Note: the PDK is modified. The flow below ran on IHP SG13G2 with a modified .lib file, in which the cells' delays, pin capacitances and power were randomly rescaled. The results are therefore not those of the original IHP SG13G2. The other PDK files (.lef, .gds, wire RC) are unchanged.

$ cat src/rtl/mul_pkg.sv
// Shared types and defaults for the pipelined multiplier.
// Mode encoding, latency and ROB tag width.
package mul_pkg;

  typedef enum logic [1:0] {
    MUL_LO  = 2'd0,
    MUL_HSS = 2'd1,
    MUL_HUU = 2'd2,
    MUL_HSU = 2'd3
  } mul_mode_t;

  localparam int MUL_LAT        = 3;
  localparam int LG_ROB_ENTRIES = 6;

  function automatic logic a_signed_of(
    input mul_mode_t m
  );
    return (m == MUL_HSS) || (m == MUL_HSU);
  endfunction

  function automatic logic b_signed_of(
    input mul_mode_t m
  );
    return m == MUL_HSS;
  endfunction

  // first row index owned by reduction stage t of ns
  function automatic int split_at(
    input int n,
    input int ns,
    input int t
  );
    return (n * t) / ns;
  endfunction

endpackage

$ cat src/rtl/mul_pipe_param_pp_gen.sv
// Baugh-Wooley partial products for a (W+1)x(W+1) multiply.
// Cross terms inverted, +2^(W+1) folded into row 0.
module mul_pp_gen
  import mul_pkg::*;
#(
  parameter int W = 32
) (
  input  logic [W-1:0]          a,
  input  logic [W-1:0]          b,
  input  logic                  a_signed,
  input  logic                  b_signed,
  output logic [W:0][2*W-1:0]   rows
);

  localparam int P = 2 * W;

  logic [W:0] ae;
  logic [W:0] be;

  assign ae = {a_signed & a[W-1], a};
  assign be = {b_signed & b[W-1], b};

  // row i holds ae*be[i]; terms touching exactly one sign bit are inverted
  always_comb begin
    rows = '0;
    for (int i = 0; i <= W; i++) begin
      for (int j = 0; j <= W; j++) begin
        if (i + j < P) begin
          rows[i][i+j] = (ae[j] & be[i])
                       ^ ((i == W) != (j == W));
        end
      end
    end
    rows[0][W+1] = 1'b1;
  end

endmodule

$ cat src/rtl/mul_pipe_param.sv
// Fully pipelined W x W multiplier with flush and ROB tag.
// CSA reduction over stages 1..LAT-1, CPA in LAT-1, output reg LAT.
module mul_pipe_param
  import mul_pkg::*;
#(
  parameter int W     = 32,
  parameter int LAT   = MUL_LAT,
  parameter int TAG_W = LG_ROB_ENTRIES
) (
  input  logic             clk,
  input  logic             reset,
  input  logic             go,
  input  mul_mode_t        mode,
  input  logic [W-1:0]     src_a,
  input  logic [W-1:0]     src_b,
  input  logic [TAG_W-1:0] rob_ptr_in,
  input  logic             flush,
  output logic             complete,
  output logic [TAG_W-1:0] rob_ptr_out,
  output logic [W-1:0]     y,
  output logic [2*W-1:0]   y_full
);

  localparam int P  = 2 * W;
  localparam int R  = W + 1;
  localparam int NS = LAT - 1;
  localparam int N  = R - 2;

  typedef logic [P-1:0] row_t;

  function automatic logic [2*P-1:0] csa(
    input row_t s,
    input row_t c,
    input row_t r
  );
    row_t cy;
    cy = ((s & c) | (s & r) | (c & r)) << 1;
    return {s ^ c ^ r, cy};
  endfunction

  logic                  as_in;
  logic                  bs_in;
  row_t [R-1:0]          pp;
  row_t [NS-1:0]         in_s;
  row_t [NS-1:0]         in_c;
  row_t [NS-1:0][R-1:0]  in_r;
  row_t [NS-1:0]         sum_d;
  row_t [NS-1:0]         carry_d;
  row_t [NS-1:0]         sum_q;
  row_t [NS-1:0]         carry_q;
  row_t [NS-1:0][R-1:0]  rows_q;
  row_t                  prod_d;
  row_t                  prod_q;
  row_t                  full_q;
  logic [W-1:0]          y_q;
  logic [LAT:1]          v_q;
  logic [TAG_W-1:0]      tag_q [1:LAT];
  mul_mode_t             mode_q [1:LAT-1];
  logic                  unused_tail;

  assign as_in = a_signed_of(mode);
  assign bs_in = b_signed_of(mode);

  mul_pp_gen #(.W(W)) u_pp (
    .a        (src_a),
    .b        (src_b),
    .a_signed (as_in),
    .b_signed (bs_in),
    .rows     (pp)
  );

  // stage 0 reads fresh rows; later stages read the previous register
  always_comb begin
    in_s = '0;
    in_c = '0;
    in_r = '0;
    in_s[0] = pp[0];
    in_c[0] = pp[1];
    in_r[0] = pp;
    for (int t = 1; t < NS; t++) begin
      in_s[t] = sum_q[t-1];
      in_c[t] = carry_q[t-1];
      in_r[t] = rows_q[t-1];
    end
  end

  // each stage folds its own slice of rows into sum/carry
  always_comb begin
    row_t s;
    row_t c;
    logic [2*P-1:0] sc;
    s = '0;
    c = '0;
    sc = '0;
    sum_d = '0;
    carry_d = '0;
    for (int t = 0; t < NS; t++) begin
      s = in_s[t];
      c = in_c[t];
      for (int r = 2; r < R; r++) begin
        if (r >= 2 + split_at(N, NS, t) &&
            r <  2 + split_at(N, NS, t + 1)) begin
          sc = csa(s, c, in_r[t][r]);
          s  = sc[2*P-1:P];
          c  = sc[P-1:0];
        end
      end
      sum_d[t]   = s;
      carry_d[t] = c;
    end
  end

  assign prod_d = sum_d[NS-1] + carry_d[NS-1];

  // the last stage's sum/carry/rows are superseded by prod_q
  assign unused_tail = ^{sum_q[NS-1], carry_q[NS-1], rows_q[NS-1]};

  // data advances every cycle; only valids are gated by flush
  always_ff @(posedge clk or negedge reset) begin
    if (!reset) begin
      sum_q   <= '0;
      carry_q <= '0;
      rows_q  <= '0;
      prod_q  <= '0;
      full_q  <= '0;
      y_q     <= '0;
      v_q     <= '0;
      for (int i = 1; i <= LAT; i++) tag_q[i] <= '0;
      for (int i = 1; i < LAT; i++) mode_q[i] <= MUL_LO;
    end else begin
      sum_q   <= sum_d;
      carry_q <= carry_d;
      rows_q  <= in_r;
      prod_q  <= prod_d;
      full_q  <= prod_q;
      y_q     <= (mode_q[LAT-1] == MUL_LO) ? prod_q[W-1:0]
                                           : prod_q[P-1:W];
      v_q     <= flush ? '0 : {v_q[LAT-1:1], go};
      tag_q[1]  <= rob_ptr_in;
      mode_q[1] <= mode;
      for (int i = 2; i <= LAT; i++) tag_q[i] <= tag_q[i-1];
      for (int i = 2; i < LAT; i++) mode_q[i] <= mode_q[i-1];
    end
  end

  assign complete    = v_q[LAT];
  assign rob_ptr_out = tag_q[LAT];
  assign y           = y_q;
  assign y_full      = full_q;

endmodule

$ cat config.mk
export PLATFORM = ihp-sg13g2
export DESIGN_NAME = mul_pipe_param
export DESIGN_NICKNAME = d
export VERILOG_FILES = /design/src/rtl/mul_pkg.sv /design/src/rtl/mul_pipe_param_pp_gen.sv /design/src/rtl/mul_pipe_param.sv
export SDC_FILE = /design/constraint.sdc
export NUM_CORES = 2
export LEC_CHECK = 0
export BUFFER_PORTS_ARGS = -buffer_cell sg13g2_buf_2
export CORE_ASPECT_RATIO = 1.25
export CORE_MARGIN = 25
export CORE_UTILIZATION = 30
export CTS_CLUSTER_SIZE = 5
export DETAILED_ROUTE_END_ITERATION = 10
export LIB_FILES = /design/modified/sg13g2_stdcell_typ_1p20V_25C.lib
export SLEW_MARGIN = 20
export SYNTH_ARGS = -nofsm -noshare
export SYNTH_HDL_FRONTEND = slang
export SYNTH_SLANG_ARGS = --single-unit
export TNS_END_PERCENT = 1
$ cat constraint.sdc
create_clock -name clk -period 4.62 [get_ports clk]
set_input_delay 0.462 -clock clk [delete_from_list [all_inputs] [get_ports clk]]
set_output_delay 0.462 -clock clk [all_outputs]
set_load 0.01 [all_outputs]
$ cat ihp-sg13g2_excerpts/config.mk
# From ihp-sg13g2/config.mk (excerpt)
# A value set with ?= is a default, which the design's own settings replace.
export DONT_USE_CELLS += \
sg13g2_lgcp_1 \
sg13g2_sighold \
sg13g2_slgcp_1 \
sg13g2_dfrbp_2
export IO_PLACER_V ?= Metal2
export IO_PLACER_H ?= Metal3
export CORE_MARGIN ?= 17.5
export PLACE_DENSITY ?= 0.65
export MIN_ROUTING_LAYER    ?= Metal2
export MAX_ROUTING_LAYER    ?= Metal5
$ cat ihp-sg13g2_excerpts/tech.lef
# From ihp-sg13g2/lef/sg13g2_tech.lef (excerpt)
LAYER Metal1
  TYPE ROUTING ;
  DIRECTION HORIZONTAL ;
  PITCH 0.42 ;
  WIDTH 0.16 ;
END Metal1
LAYER Metal2
  TYPE ROUTING ;
  DIRECTION VERTICAL ;
  PITCH 0.48 ;
  WIDTH 0.20 ;
END Metal2
LAYER Metal3
  TYPE ROUTING ;
  DIRECTION HORIZONTAL ;
  PITCH 0.42 ;
  WIDTH 0.20 ;
END Metal3
LAYER Metal4
  TYPE ROUTING ;
  DIRECTION VERTICAL ;
  PITCH 0.48 ;
  WIDTH 0.20 ;
END Metal4
LAYER Metal5
  TYPE ROUTING ;
  DIRECTION HORIZONTAL ;
  PITCH 0.42 ;
  WIDTH 0.20 ;
END Metal5
# From ihp-sg13g2/lef/sg13g2_stdcell.lef (excerpt)
SITE CoreSite
  CLASS CORE ;
  SIZE 0.48 BY 3.78 ;
END CoreSite
$ cat ihp-sg13g2_excerpts/setRC.tcl
# From ihp-sg13g2/setRC.tcl (excerpt)
# kohm/um and pF/um, for estimates until the routed wires are extracted.
set_layer_rc -layer Metal2 -resistance 2.53519E-03 -capacitance 1.69121E-04
set_layer_rc -layer Metal3 -resistance 1.54329E-03 -capacitance 1.82832E-04
set_layer_rc -layer Metal4 -resistance 6.31424E-04 -capacitance 1.66454E-04
set_layer_rc -layer Metal5 -resistance 6.84051E-04 -capacitance 8.57431E-05
set_wire_rc -signal -resistance 2.07259E-03 -capacitance 1.73072E-04
set_wire_rc -clock -resistance 2.48603E-03 -capacitance 1.44812E-04
$ cat ihp-sg13g2_excerpts/modified/cells.lib
/* modified .lib: these are not the original PDK's values */
/* An excerpt, not the whole library; the values are the modified ones that the flow read. Cells:
   for some kinds of gate, the type with the most instances after synthesis. It also covers part of
   the worst setup path after synthesis. Delay tables are given for some arcs of that path, cut to
   the rows and columns near its slews and loads. Of an arc's conditions, only those that set its
   delay on the path are kept. The other tables are samples, cut to their first index points. Other
   cells, attributes and tables are omitted. */
/* /design/modified/sg13g2_stdcell_typ_1p20V_25C.lib (modified) */
library (sg13g2_stdcell_typ_1p20V_25C) {
  delay_model : table_lookup;
  capacitive_load_unit (1,pf);
  leakage_power_unit : "1pW";
  time_unit : "1ns";
  voltage_unit : "1V";
  nom_voltage : 1.2;
  power_lut_template (POWER_7x7ds1) {
    variable_1 : input_transition_time;
    variable_2 : total_output_net_capacitance;
  }
  lu_table_template (TIMING_DELAY_7x7ds1) {
    variable_1 : input_net_transition;
    variable_2 : total_output_net_capacitance;
  }
  power_lut_template (passive_POWER_7x1ds1) {
    variable_1 : input_transition_time;
  }
  cell (sg13g2_a21oi_1) {
    area : 9.072;
    cell_leakage_power : 128.214;
    pin (Y) {
      direction : "output";
      function : "!((A1*A2)+B1)";
    }
    pin (A1) {
      direction : "input";
      capacitance : 0.00343587;
    }
    pin (A2) {
      direction : "input";
      capacitance : 0.00347642;
    }
    pin (B1) {
      direction : "input";
      capacitance : 0.00328125;
    }
  }
  cell (sg13g2_a221oi_1) {
    area : 14.5152;
    pin (Y) {
      direction : "output";
      function : "!((A1*A2)+(B1*B2)+C1)";
      timing () {
        related_pin : "A2";
        timing_sense : negative_unate;
        timing_type : combinational;
        when : "(A1 * !B1 * !B2 * !C1)";
        cell_fall (TIMING_DELAY_7x7ds1) {
          index_1 ("0.0186, 0.0966");
          index_2 ("0.001, 0.0234");
          values ( \
            "0.0386418, 0.10872", \
            "0.0618754, 0.134863" \
          );
        }
      }
    }
    pin (A1) {
      direction : "input";
      capacitance : 0.00338187;
    }
    pin (A2) {
      direction : "input";
      capacitance : 0.00342282;
    }
    pin (B1) {
      direction : "input";
      capacitance : 0.00333396;
    }
    pin (B2) {
      direction : "input";
      capacitance : 0.00344347;
    }
    pin (C1) {
      direction : "input";
      capacitance : 0.00325573;
    }
  }
  cell (sg13g2_and2_1) {
    area : 9.072;
    cell_leakage_power : 158.251;
    pin (X) {
      direction : "output";
      function : "(A*B)";
      timing () {
        related_pin : "B";
        timing_sense : positive_unate;
        timing_type : combinational;
        cell_fall (TIMING_DELAY_7x7ds1) {
          index_1 ("0.0186, 0.0966");
          index_2 ("0.001, 0.0234");
          values ( \
            "0.046698, 0.0896534", \
            "0.0739981, 0.117813" \
          );
        }
      }
    }
    pin (A) {
      direction : "input";
      capacitance : 0.0030765;
    }
    pin (B) {
      direction : "input";
      capacitance : 0.00306871;
    }
  }
  cell (sg13g2_buf_1) {
    area : 7.2576;
    cell_leakage_power : 103.698;
    pin (X) {
      direction : "output";
      function : "A";
      internal_power () {
        related_pin : "A";
        rise_power (POWER_7x7ds1) {
          index_1 ("0.0186, 0.0966");
          index_2 ("0.001, 0.0234, 0.039");
          values ( \
            "0.00605729, 0.00649189, 0.00648072", \
            "0.00576963, 0.00612586, 0.00620726" \
          );
        }
      }
    }
    pin (A) {
      direction : "input";
      capacitance : 0.00224076;
    }
  }
  cell (sg13g2_buf_4) {
    area : 14.5152;
    pin (X) {
      direction : "output";
      function : "A";
      timing () {
        related_pin : "A";
        timing_sense : positive_unate;
        timing_type : combinational;
        cell_rise (TIMING_DELAY_7x7ds1) {
          index_1 ("0.0186, 0.0966, 0.174");
          index_2 ("0.001, 0.0936");
          values ( \
            "0.0403917, 0.083489", \
            "0.0641603, 0.107932", \
            "0.0809793, 0.12616" \
          );
        }
      }
    }
    pin (A) {
      direction : "input";
      capacitance : 0.00366513;
    }
  }
  cell (sg13g2_dfrbpq_1) {
    area : 48.9888;
    cell_leakage_power : 638.145;
    pin (Q) {
      direction : "output";
      function : "IQ";
      timing () {
        related_pin : "CLK";
        timing_sense : non_unate;
        timing_type : rising_edge;
        cell_rise (TIMING_DELAY_7x7ds1) {
          index_1 ("0.0186, 0.0966");
          index_2 ("0.001, 0.0234, 0.039");
          values ( \
            "0.134428, 0.190538, 0.22779", \
            "0.166739, 0.223344, 0.260695" \
          );
        }
      }
    }
    pin (CLK) {
      direction : "input";
      capacitance : 0.00420991;
      internal_power () {
        rise_power (passive_POWER_7x1ds1) {
          index_1 ("0.0186, 0.0966");
          values ( \
            "0.0169016, 0.0163106" \
          );
        }
      }
    }
    pin (D) {
      direction : "input";
      capacitance : 0.00215782;
    }
    pin (RESET_B) {
      direction : "input";
      capacitance : 0.00773172;
    }
    ff (IQ,IQN) {
      clear : "RESET_B'";
      clocked_on : "CLK";
      next_state : "D";
    }
  }
  cell (sg13g2_inv_1) {
    area : 5.4432;
    cell_leakage_power : 52.9227;
    pin (Y) {
      direction : "output";
      function : "!(A)";
      timing () {
        related_pin : "A";
        timing_sense : negative_unate;
        timing_type : combinational;
        cell_rise (TIMING_DELAY_7x7ds1) {
          index_1 ("0.0186, 0.0966");
          index_2 ("0.001, 0.0234, 0.039");
          values ( \
            "0.0220042, 0.0908397, 0.137107", \
            "0.0426217, 0.136296, 0.184406" \
          );
        }
      }
    }
    pin (A) {
      direction : "input";
      capacitance : 0.00401443;
    }
  }
  cell (sg13g2_mux2_1) {
    area : 18.144;
    cell_leakage_power : 258.656;
    pin (X) {
      direction : "output";
      function : "(!S*A0)+(S*A1)";
      timing () {
        related_pin : "A0";
        timing_sense : positive_unate;
        timing_type : combinational;
        cell_rise (TIMING_DELAY_7x7ds1) {
          index_1 ("0.0186, 0.0966, 0.174");
          index_2 ("0.001, 0.0234, 0.039");
          values ( \
            "0.0513233, 0.0972002, 0.126037", \
            "0.0743939, 0.120487, 0.149386", \
            "0.0900933, 0.136767, 0.165759" \
          );
        }
      }
    }
    pin (A0) {
      direction : "input";
      capacitance : 0.00328105;
    }
    pin (A1) {
      direction : "input";
      capacitance : 0.00340384;
    }
    pin (S) {
      direction : "input";
      capacitance : 0.00595937;
    }
  }
  cell (sg13g2_nand2_1) {
    area : 7.2576;
    cell_leakage_power : 139.742;
    pin (Y) {
      direction : "output";
      function : "!(A*B)";
    }
    pin (A) {
      direction : "input";
      capacitance : 0.00320338;
    }
    pin (B) {
      direction : "input";
      capacitance : 0.00330571;
    }
  }
  cell (sg13g2_nand3_1) {
    area : 9.072;
    pin (Y) {
      direction : "output";
      function : "!(A*B*C)";
      timing () {
        related_pin : "B";
        timing_sense : negative_unate;
        timing_type : combinational;
        cell_fall (TIMING_DELAY_7x7ds1) {
          index_1 ("0.0966, 0.174, 0.3294");
          index_2 ("0.001, 0.0234");
          values ( \
            "0.0697848, 0.196297", \
            "0.0848645, 0.224058", \
            "0.105197, 0.271504" \
          );
        }
      }
    }
    pin (A) {
      direction : "input";
      capacitance : 0.00319654;
    }
    pin (B) {
      direction : "input";
      capacitance : 0.00334053;
    }
    pin (C) {
      direction : "input";
      capacitance : 0.00330688;
    }
  }
  cell (sg13g2_nor2_1) {
    area : 7.2576;
    cell_leakage_power : 111.947;
    pin (Y) {
      direction : "output";
      function : "!(A+B)";
    }
    pin (A) {
      direction : "input";
      capacitance : 0.00331434;
    }
    pin (B) {
      direction : "input";
      capacitance : 0.00318178;
    }
  }
  cell (sg13g2_nor4_1) {
    area : 10.8864;
    pin (Y) {
      direction : "output";
      function : "!(A+B+C+D)";
      timing () {
        related_pin : "C";
        timing_sense : negative_unate;
        timing_type : combinational;
        cell_rise (TIMING_DELAY_7x7ds1) {
          index_1 ("0.0186, 0.0966");
          index_2 ("0.001, 0.0234");
          values ( \
            "0.0615078, 0.229665", \
            "0.0765866, 0.245944" \
          );
        }
      }
    }
    pin (A) {
      direction : "input";
      capacitance : 0.00325556;
    }
    pin (B) {
      direction : "input";
      capacitance : 0.00327327;
    }
    pin (C) {
      direction : "input";
      capacitance : 0.00323984;
    }
    pin (D) {
      direction : "input";
      capacitance : 0.00308752;
    }
  }
  cell (sg13g2_o21ai_1) {
    area : 9.072;
    cell_leakage_power : 191.226;
    pin (Y) {
      direction : "output";
      function : "!((A1+A2)*B1)";
      timing () {
        related_pin : "A2";
        timing_sense : negative_unate;
        timing_type : combinational;
        cell_rise (TIMING_DELAY_7x7ds1) {
          index_1 ("0.0186, 0.0966");
          index_2 ("0.001, 0.0234, 0.039");
          values ( \
            "0.0567293, 0.209873, 0.314024", \
            "0.0852605, 0.244432, 0.348925" \
          );
        }
      }
    }
    pin (A1) {
      direction : "input";
      capacitance : 0.00337155;
    }
    pin (A2) {
      direction : "input";
      capacitance : 0.0033406;
    }
    pin (B1) {
      direction : "input";
      capacitance : 0.00320963;
    }
  }
  cell (sg13g2_or2_1) {
    area : 9.072;
    cell_leakage_power : 128.682;
    pin (X) {
      direction : "output";
      function : "(A+B)";
    }
    pin (A) {
      direction : "input";
      capacitance : 0.00333281;
    }
    pin (B) {
      direction : "input";
      capacitance : 0.00310111;
    }
  }
  cell (sg13g2_or4_1) {
    area : 14.5152;
    pin (X) {
      direction : "output";
      function : "(A+B+C+D)";
      timing () {
        related_pin : "A";
        timing_sense : positive_unate;
        timing_type : combinational;
        cell_rise (TIMING_DELAY_7x7ds1) {
          index_1 ("0.0186, 0.0966");
          index_2 ("0.001, 0.0234");
          values ( \
            "0.0614705, 0.124844", \
            "0.100673, 0.163907" \
          );
        }
      }
    }
    pin (A) {
      direction : "input";
      capacitance : 0.0034936;
    }
    pin (B) {
      direction : "input";
      capacitance : 0.00337115;
    }
    pin (C) {
      direction : "input";
      capacitance : 0.00332693;
    }
    pin (D) {
      direction : "input";
      capacitance : 0.00321609;
    }
  }
  cell (sg13g2_xnor2_1) {
    area : 14.5152;
    cell_leakage_power : 342.79;
    pin (Y) {
      direction : "output";
      function : "!(A^B)";
      timing () {
        related_pin : "A";
        timing_sense : positive_unate;
        timing_type : combinational;
        when : "B";
        cell_fall (TIMING_DELAY_7x7ds1) {
          index_1 ("0.0186, 0.0966, 0.174");
          index_2 ("0.001, 0.0234");
          values ( \
            "0.0569544, 0.13436", \
            "0.0853872, 0.162955", \
            "0.104139, 0.18209" \
          );
        }
      }
      internal_power () {
        related_pin : "B";
        rise_power (POWER_7x7ds1) {
          index_1 ("0.0186, 0.0966, 0.174");
          index_2 ("0.001, 0.0234");
          values ( \
            "0.0081933, 0.00815925", \
            "0.00784599, 0.00800837", \
            "0.00785174, 0.00802273" \
          );
        }
      }
    }
    pin (A) {
      direction : "input";
      capacitance : 0.00573423;
    }
    pin (B) {
      direction : "input";
      capacitance : 0.00519008;
    }
  }
}
(results with the modified .lib)
; ---- The excerpt's cells in the synthesized netlist
[synth_cells_by_type]
columns = cell, count, total_area_um2
row1 = buf_1, 1301, 9442.1
row2 = xnor2_1, 1273, 18477.8
row3 = nand2_1, 1211, 8789.0
row4 = o21ai_1, 809, 7339.2
row5 = dfrbpq_1, 794, 38897.1
row6 = and2_1, 766, 6949.2
row7 = a21oi_1, 641, 5815.2
row8 = nor2_1, 612, 4441.7
row9 = inv_1, 332, 1807.1
row10 = nand3_1, 291, 2640.0
row11 = mux2_1, 209, 3792.1
row12 = or2_1, 177, 1605.7
row13 = nor4_1, 141, 1535.0
row14 = a221oi_1, 132, 1916.0
row15 = or4_1, 32, 464.5
row16 = buf_4, 8, 116.1
row17 = other types (17), 2245, 26015.3
row18 = total, 10974, 140043.1

; ---- Slew, load and delay along the worst setup path after synthesis
; Ideal clock, no wire load.
[synth_path_start]
path_type = reg-to-reg
launch_clock_arrival_ns = 0.0000
[synth_path_arcs]
columns = cell, pins, edges, input_transition_ns, fanout, load_cap_pF, arc_delay_ns, t_out_ns
row1 = dfrbpq_1, CLK to Q, rise to rise, 0.0000, 1, 0.0026, 0.1308, 0.1308
row2 = buf_2, A to X, rise to rise, 0.0202, 6, 0.0224, 0.0511, 0.1819
row3 = xor2_1, A to X, rise to rise, 0.0323, 4, 0.0175, 0.1416, 0.3235
row4 = xor2_1, B to X, rise to rise, 0.1372, 3, 0.0101, 0.1365, 0.4599
row5 = nor3_1, A to Y, rise to fall, 0.0904, 5, 0.0159, 0.0629, 0.5229
row6 = o21ai_1, A2 to Y, fall to rise, 0.0465, 2, 0.0069, 0.1076, 0.6304
row7 = nand3_1, B to Y, rise to fall, 0.1042, 2, 0.0064, 0.1024, 0.7328
row8 = and4_1, B to X, fall to fall, 0.0751, 1, 0.0022, 0.0755, 0.8083
row9 = buf_1, A to X, fall to fall, 0.0169, 4, 0.0133, 0.0469, 0.8552
row10 = or3_1, B to X, fall to fall, 0.0287, 1, 0.0022, 0.1236, 0.9788
row11 = buf_1, A to X, fall to fall, 0.0291, 4, 0.0128, 0.0491, 1.0279
row12 = and2_1, B to X, fall to fall, 0.0279, 1, 0.0033, 0.0544, 1.0824
row13 = (+31 left out), n/a, n/a, n/a, n/a, n/a, n/a, n/a
row14 = buf_4, A to X, fall to fall, 0.0204, 4, 0.0128, 0.0407, 4.0442
row15 = nor4_1, C to Y, fall to rise, 0.0143, 1, 0.0035, 0.0795, 4.1237
row16 = or4_1, A to X, rise to rise, 0.0775, 2, 0.0092, 0.1142, 4.2379
row17 = a21o_1, A2 to X, rise to rise, 0.0466, 1, 0.0038, 0.0739, 4.3118
row18 = buf_4, A to X, rise to rise, 0.0223, 3, 0.0163, 0.0486, 4.3604
row19 = a21oi_2, A2 to Y, rise to fall, 0.0192, 5, 0.0213, 0.0589, 4.4193
row20 = o21ai_1, A1 to Y, fall to rise, 0.0608, 1, 0.0038, 0.0992, 4.5185
row21 = buf_4, A to X, rise to rise, 0.0751, 4, 0.0140, 0.0637, 4.5822
row22 = a221oi_1, A2 to Y, rise to fall, 0.0192, 2, 0.0096, 0.0659, 4.6481
row23 = nor3_2, A to Y, fall to rise, 0.0744, 4, 0.0158, 0.0973, 4.7454
row24 = a21oi_1, A1 to Y, rise to fall, 0.0868, 1, 0.0057, 0.0611, 4.8064
row25 = xnor2_1, A to Y, fall to fall, 0.0447, 1, 0.0022, 0.0705, 4.8770
[synth_path_end]
arrival_ns = 4.8770
t_required_ns = 4.5158
path_slack_ns = -0.3612

(results with the modified .lib)
==> metrics.txt <==
R2R Path End prod_q[62]; Max Clk Rate 200 MHz; Post-synth top flop dfrbpq_1; WHS Path Cells 0; Well-Tap Cells 0; Worst R2R Path Depth 67; Metal3 Wirelength 122000 µm; mapped cell area 0.140 mm²; Final Critical Period 5.00 ns; layout cell share with drive strength beyond 1 8.90%; drt pass-1 iters 5; slowest cell on the critical path or4_1; leading area contributor after synthesis dfrbpq_1; critical path endpoint category register; drt wl/cell 21.6 µm; ANT nets after route 0; Worst Path Max Fanout 7; placed inst area 0.154 mm²; Gate Count Post-Synth 10974; r2r startpoint carry_q[33]; Vias 74508; Mean Syn Cell Area 12.8 µm²; largest stage delay on the critical path 0.19 ns; final instance area 0.167 mm²; most common cell after layout, fill and taps aside buf_1; failing checks max-fanout violations, negative setup slack; Synth top area share 27.8%; Register Area 0.0389 mm²; WL Metal2 154000 µm; Synthesized Nets 11050; net total in the final layout 13232; Initial Util 30.2%; setup_tns -2.33 ns; post-route clock period utilization 108%; CTS tree built; GPL Wtd Cong 0.505; yosys warns 1; area of the multi-input gates 0.0899 mm²; Slew Viols, Final 0; Critical Path RT 4.75 ns; initial antenna violation count 4; Overall Global Routing Usage 6.54%; sequential share of the synthesized area 27.8%; Metal4 wire length 7370 µm; max-fanout violation count 1; critical path type register to register; post-synthesis cell type count 33; Fillers 30186; Crit path top cell by count buf_2; synth top area cells dfrbpq_1, xnor2_1, buf_1, nand2_1, o21ai_1; Vias/cell 5.66; first-pass GRT wire length 445000 µm; Reg2Reg Setup Slack -0.38 ns; remaining global-route overflow 0; max cap viols 0; status finished, violations left; I/O pin total 179; largest net degree at the start of global routing 17; clk slew on worst S/H paths 0.01 ns; unrepaired setup endpoints after global routing true; H-tree depth 5; Layout Skew 0.0267 ns; CTS Root Cell buf_16; DRC 0; total wire length 284000 µm; DP HPWL 233000 µm; crit path DAT 5.14 ns; row count 201; Bufs on Longest Clock Path 4; vias in the first global route 71874; CTS Buf Count 208; post-route setup slack -0.385 ns; P&R area growth vs syn 18.9%; First DRT Iteration DRCs 3404; Chip Width 661 µm; port bufs 178; CORE AREA 0.464 mm²; post-synthesis register bit count 794; max_slew headroom 77.0%; hold path start mode_q[2]; worst min path class register to register; # hold bufs at CTS 0; Startpoint Class register; Setup WS pre-CTS -0.454 ns; Final setup violation count 7; WHS Endpoint mode_q[0]; Slew @ Worst Pin 0.578 ns; die extent in y 814 µm; worst skew pair latency 0.24 ns; die area 0.538 mm²; Clock Sinks 794; most frequent cells in the layout buf_1, xnor2_1, nand2_1, o21ai_1, dfrbpq_1; final number of hold-violating endpoints 0
==> flip-flops by register name (all words and copies together), names as in the netlist <==
register	flops
in_r	527
prod_q	64
y_full	64
in_s	49
carry_q	33
y	32
tag_q	12
rob_ptr_out	6
mode_q	4
v_q	3
==> repair_timing <==
action	in CTS	in global routing
setup buffers	134	119
gates resized for setup	69	67
pin swaps	201	217
endpoints found under the hold margin	0	0
setup endpoints to repair	9	25
==> logic make-up (layout without fill, tap and decap cells) <==
kind of cell           Yosys count  count (layout)  share of synthesized area, %
AND/OR/NAND/NOR               4475            4475                          28.0
AO/OA/AOI/OAI                 2072            2072                          15.0
XOR/XNOR                      1721            1721                          17.8
buffers and inverters         1700            3882                          8.52
flip-flops                     794             794                          27.8
multiplexers                   212             212                          2.79
other                            0               6                             0
==> Yosys cell counts, types with 3 or more instances <==
master / instances
buf_2: 57
and3_1: 107
nand2b_1: 323
a22oi_1: 132
nand3_1: 291
and2_1: 766
nor4_1: 141
nand3b_1: 43
and4_1: 82
nor2b_1: 273
buf_1: 1301
mux2_1: 209
a221oi_1: 132
nor3_1: 215
dfrbpq_1: 794
a21o_1: 352
nor2_1: 612
buf_4: 8
xor2_1: 448
mux4_1: 3
nand4_1: 118
nand2_1: 1211
a21oi_2: 6
inv_1: 332
or4_1: 32
xnor2_1: 1273
o21ai_1: 809
a21oi_1: 641
or3_1: 79
or2_1: 177
nor4_2: 4
==> per-layer routing <==
| metal | share of wire [%] | vias up | track usage (%) |
|---|---|---|---|
| Metal5 | 0.11 | - | 0 |
| Metal4 | 2.6 | 17 | 0.0369 |
| Metal3 | 43 | 1166 | 10.7 |
| Metal2 | 54 | 32469 | 15.8 |
| Metal1 | - | 40856 | - |
==> worst max-delay path, delay by kind of cell, from the launching register on <==
| family | cells | cell delay [ns] |
|---|---|---|
| buffers and inverters | 26 | 1.33 |
| and+or+nand+nor | 17 | 1.37 |
| muxes | 2 | 0.16 |
| AOI/OAI and AO/OA | 14 | 1.24 |
| DFF | 1 | 0.15 |
| xor gates and xnor gates | 8 | 0.65 |
==> cell type report <==
| cell class | instances | share of cell area [%] |
|---|---|---|
| flip-flops and latches | 794 | 23.4 |
| inverters | 332 | 1.09 |
| diodes | 6 | 0.0196 |
| multi-input cells | 8480 | 54.0 |
| clock inverters | 1 | 0.00327 |
| repair buffers | 3340 | 15.8 |
| clock buffers | 209 | 5.69 |
==> stage by stage <==
step | hold WS [ns] | utilization, % | cells
after detailed placement | 0.160 | 33.3 | 12696
after CTS | 0.153 | 35.6 | 13038
after floorplan | 0.159 | - | 10974
after global routing | 0.124 | 35.9 | 13156
after global placement | 0.159 | 33.3 | 12696
final | 0.158 | 35.9 | 13162
==> worst max-delay path by stage <==
stage / startpoint / to / slack [ns] / cells past startpoint
after floorplan: carry_q[31] / prod_q[62] / -0.25 / 54
after global placement: carry_q[38] / prod_q[62] / -0.41 / 57
after detailed placement: in_s[104] / prod_q[62] / -0.45 / 59
after CTS: carry_q[23] / prod_q[62] / -0.23 / 59
after global routing: in_s[102] / prod_q[58] / -0.78 / 77
final: carry_q[33] / prod_q[62] / -0.38 / 67
Power is not shown: default switching activity piles up to over one toggle a cycle in this logic, so the estimate is an artifact.
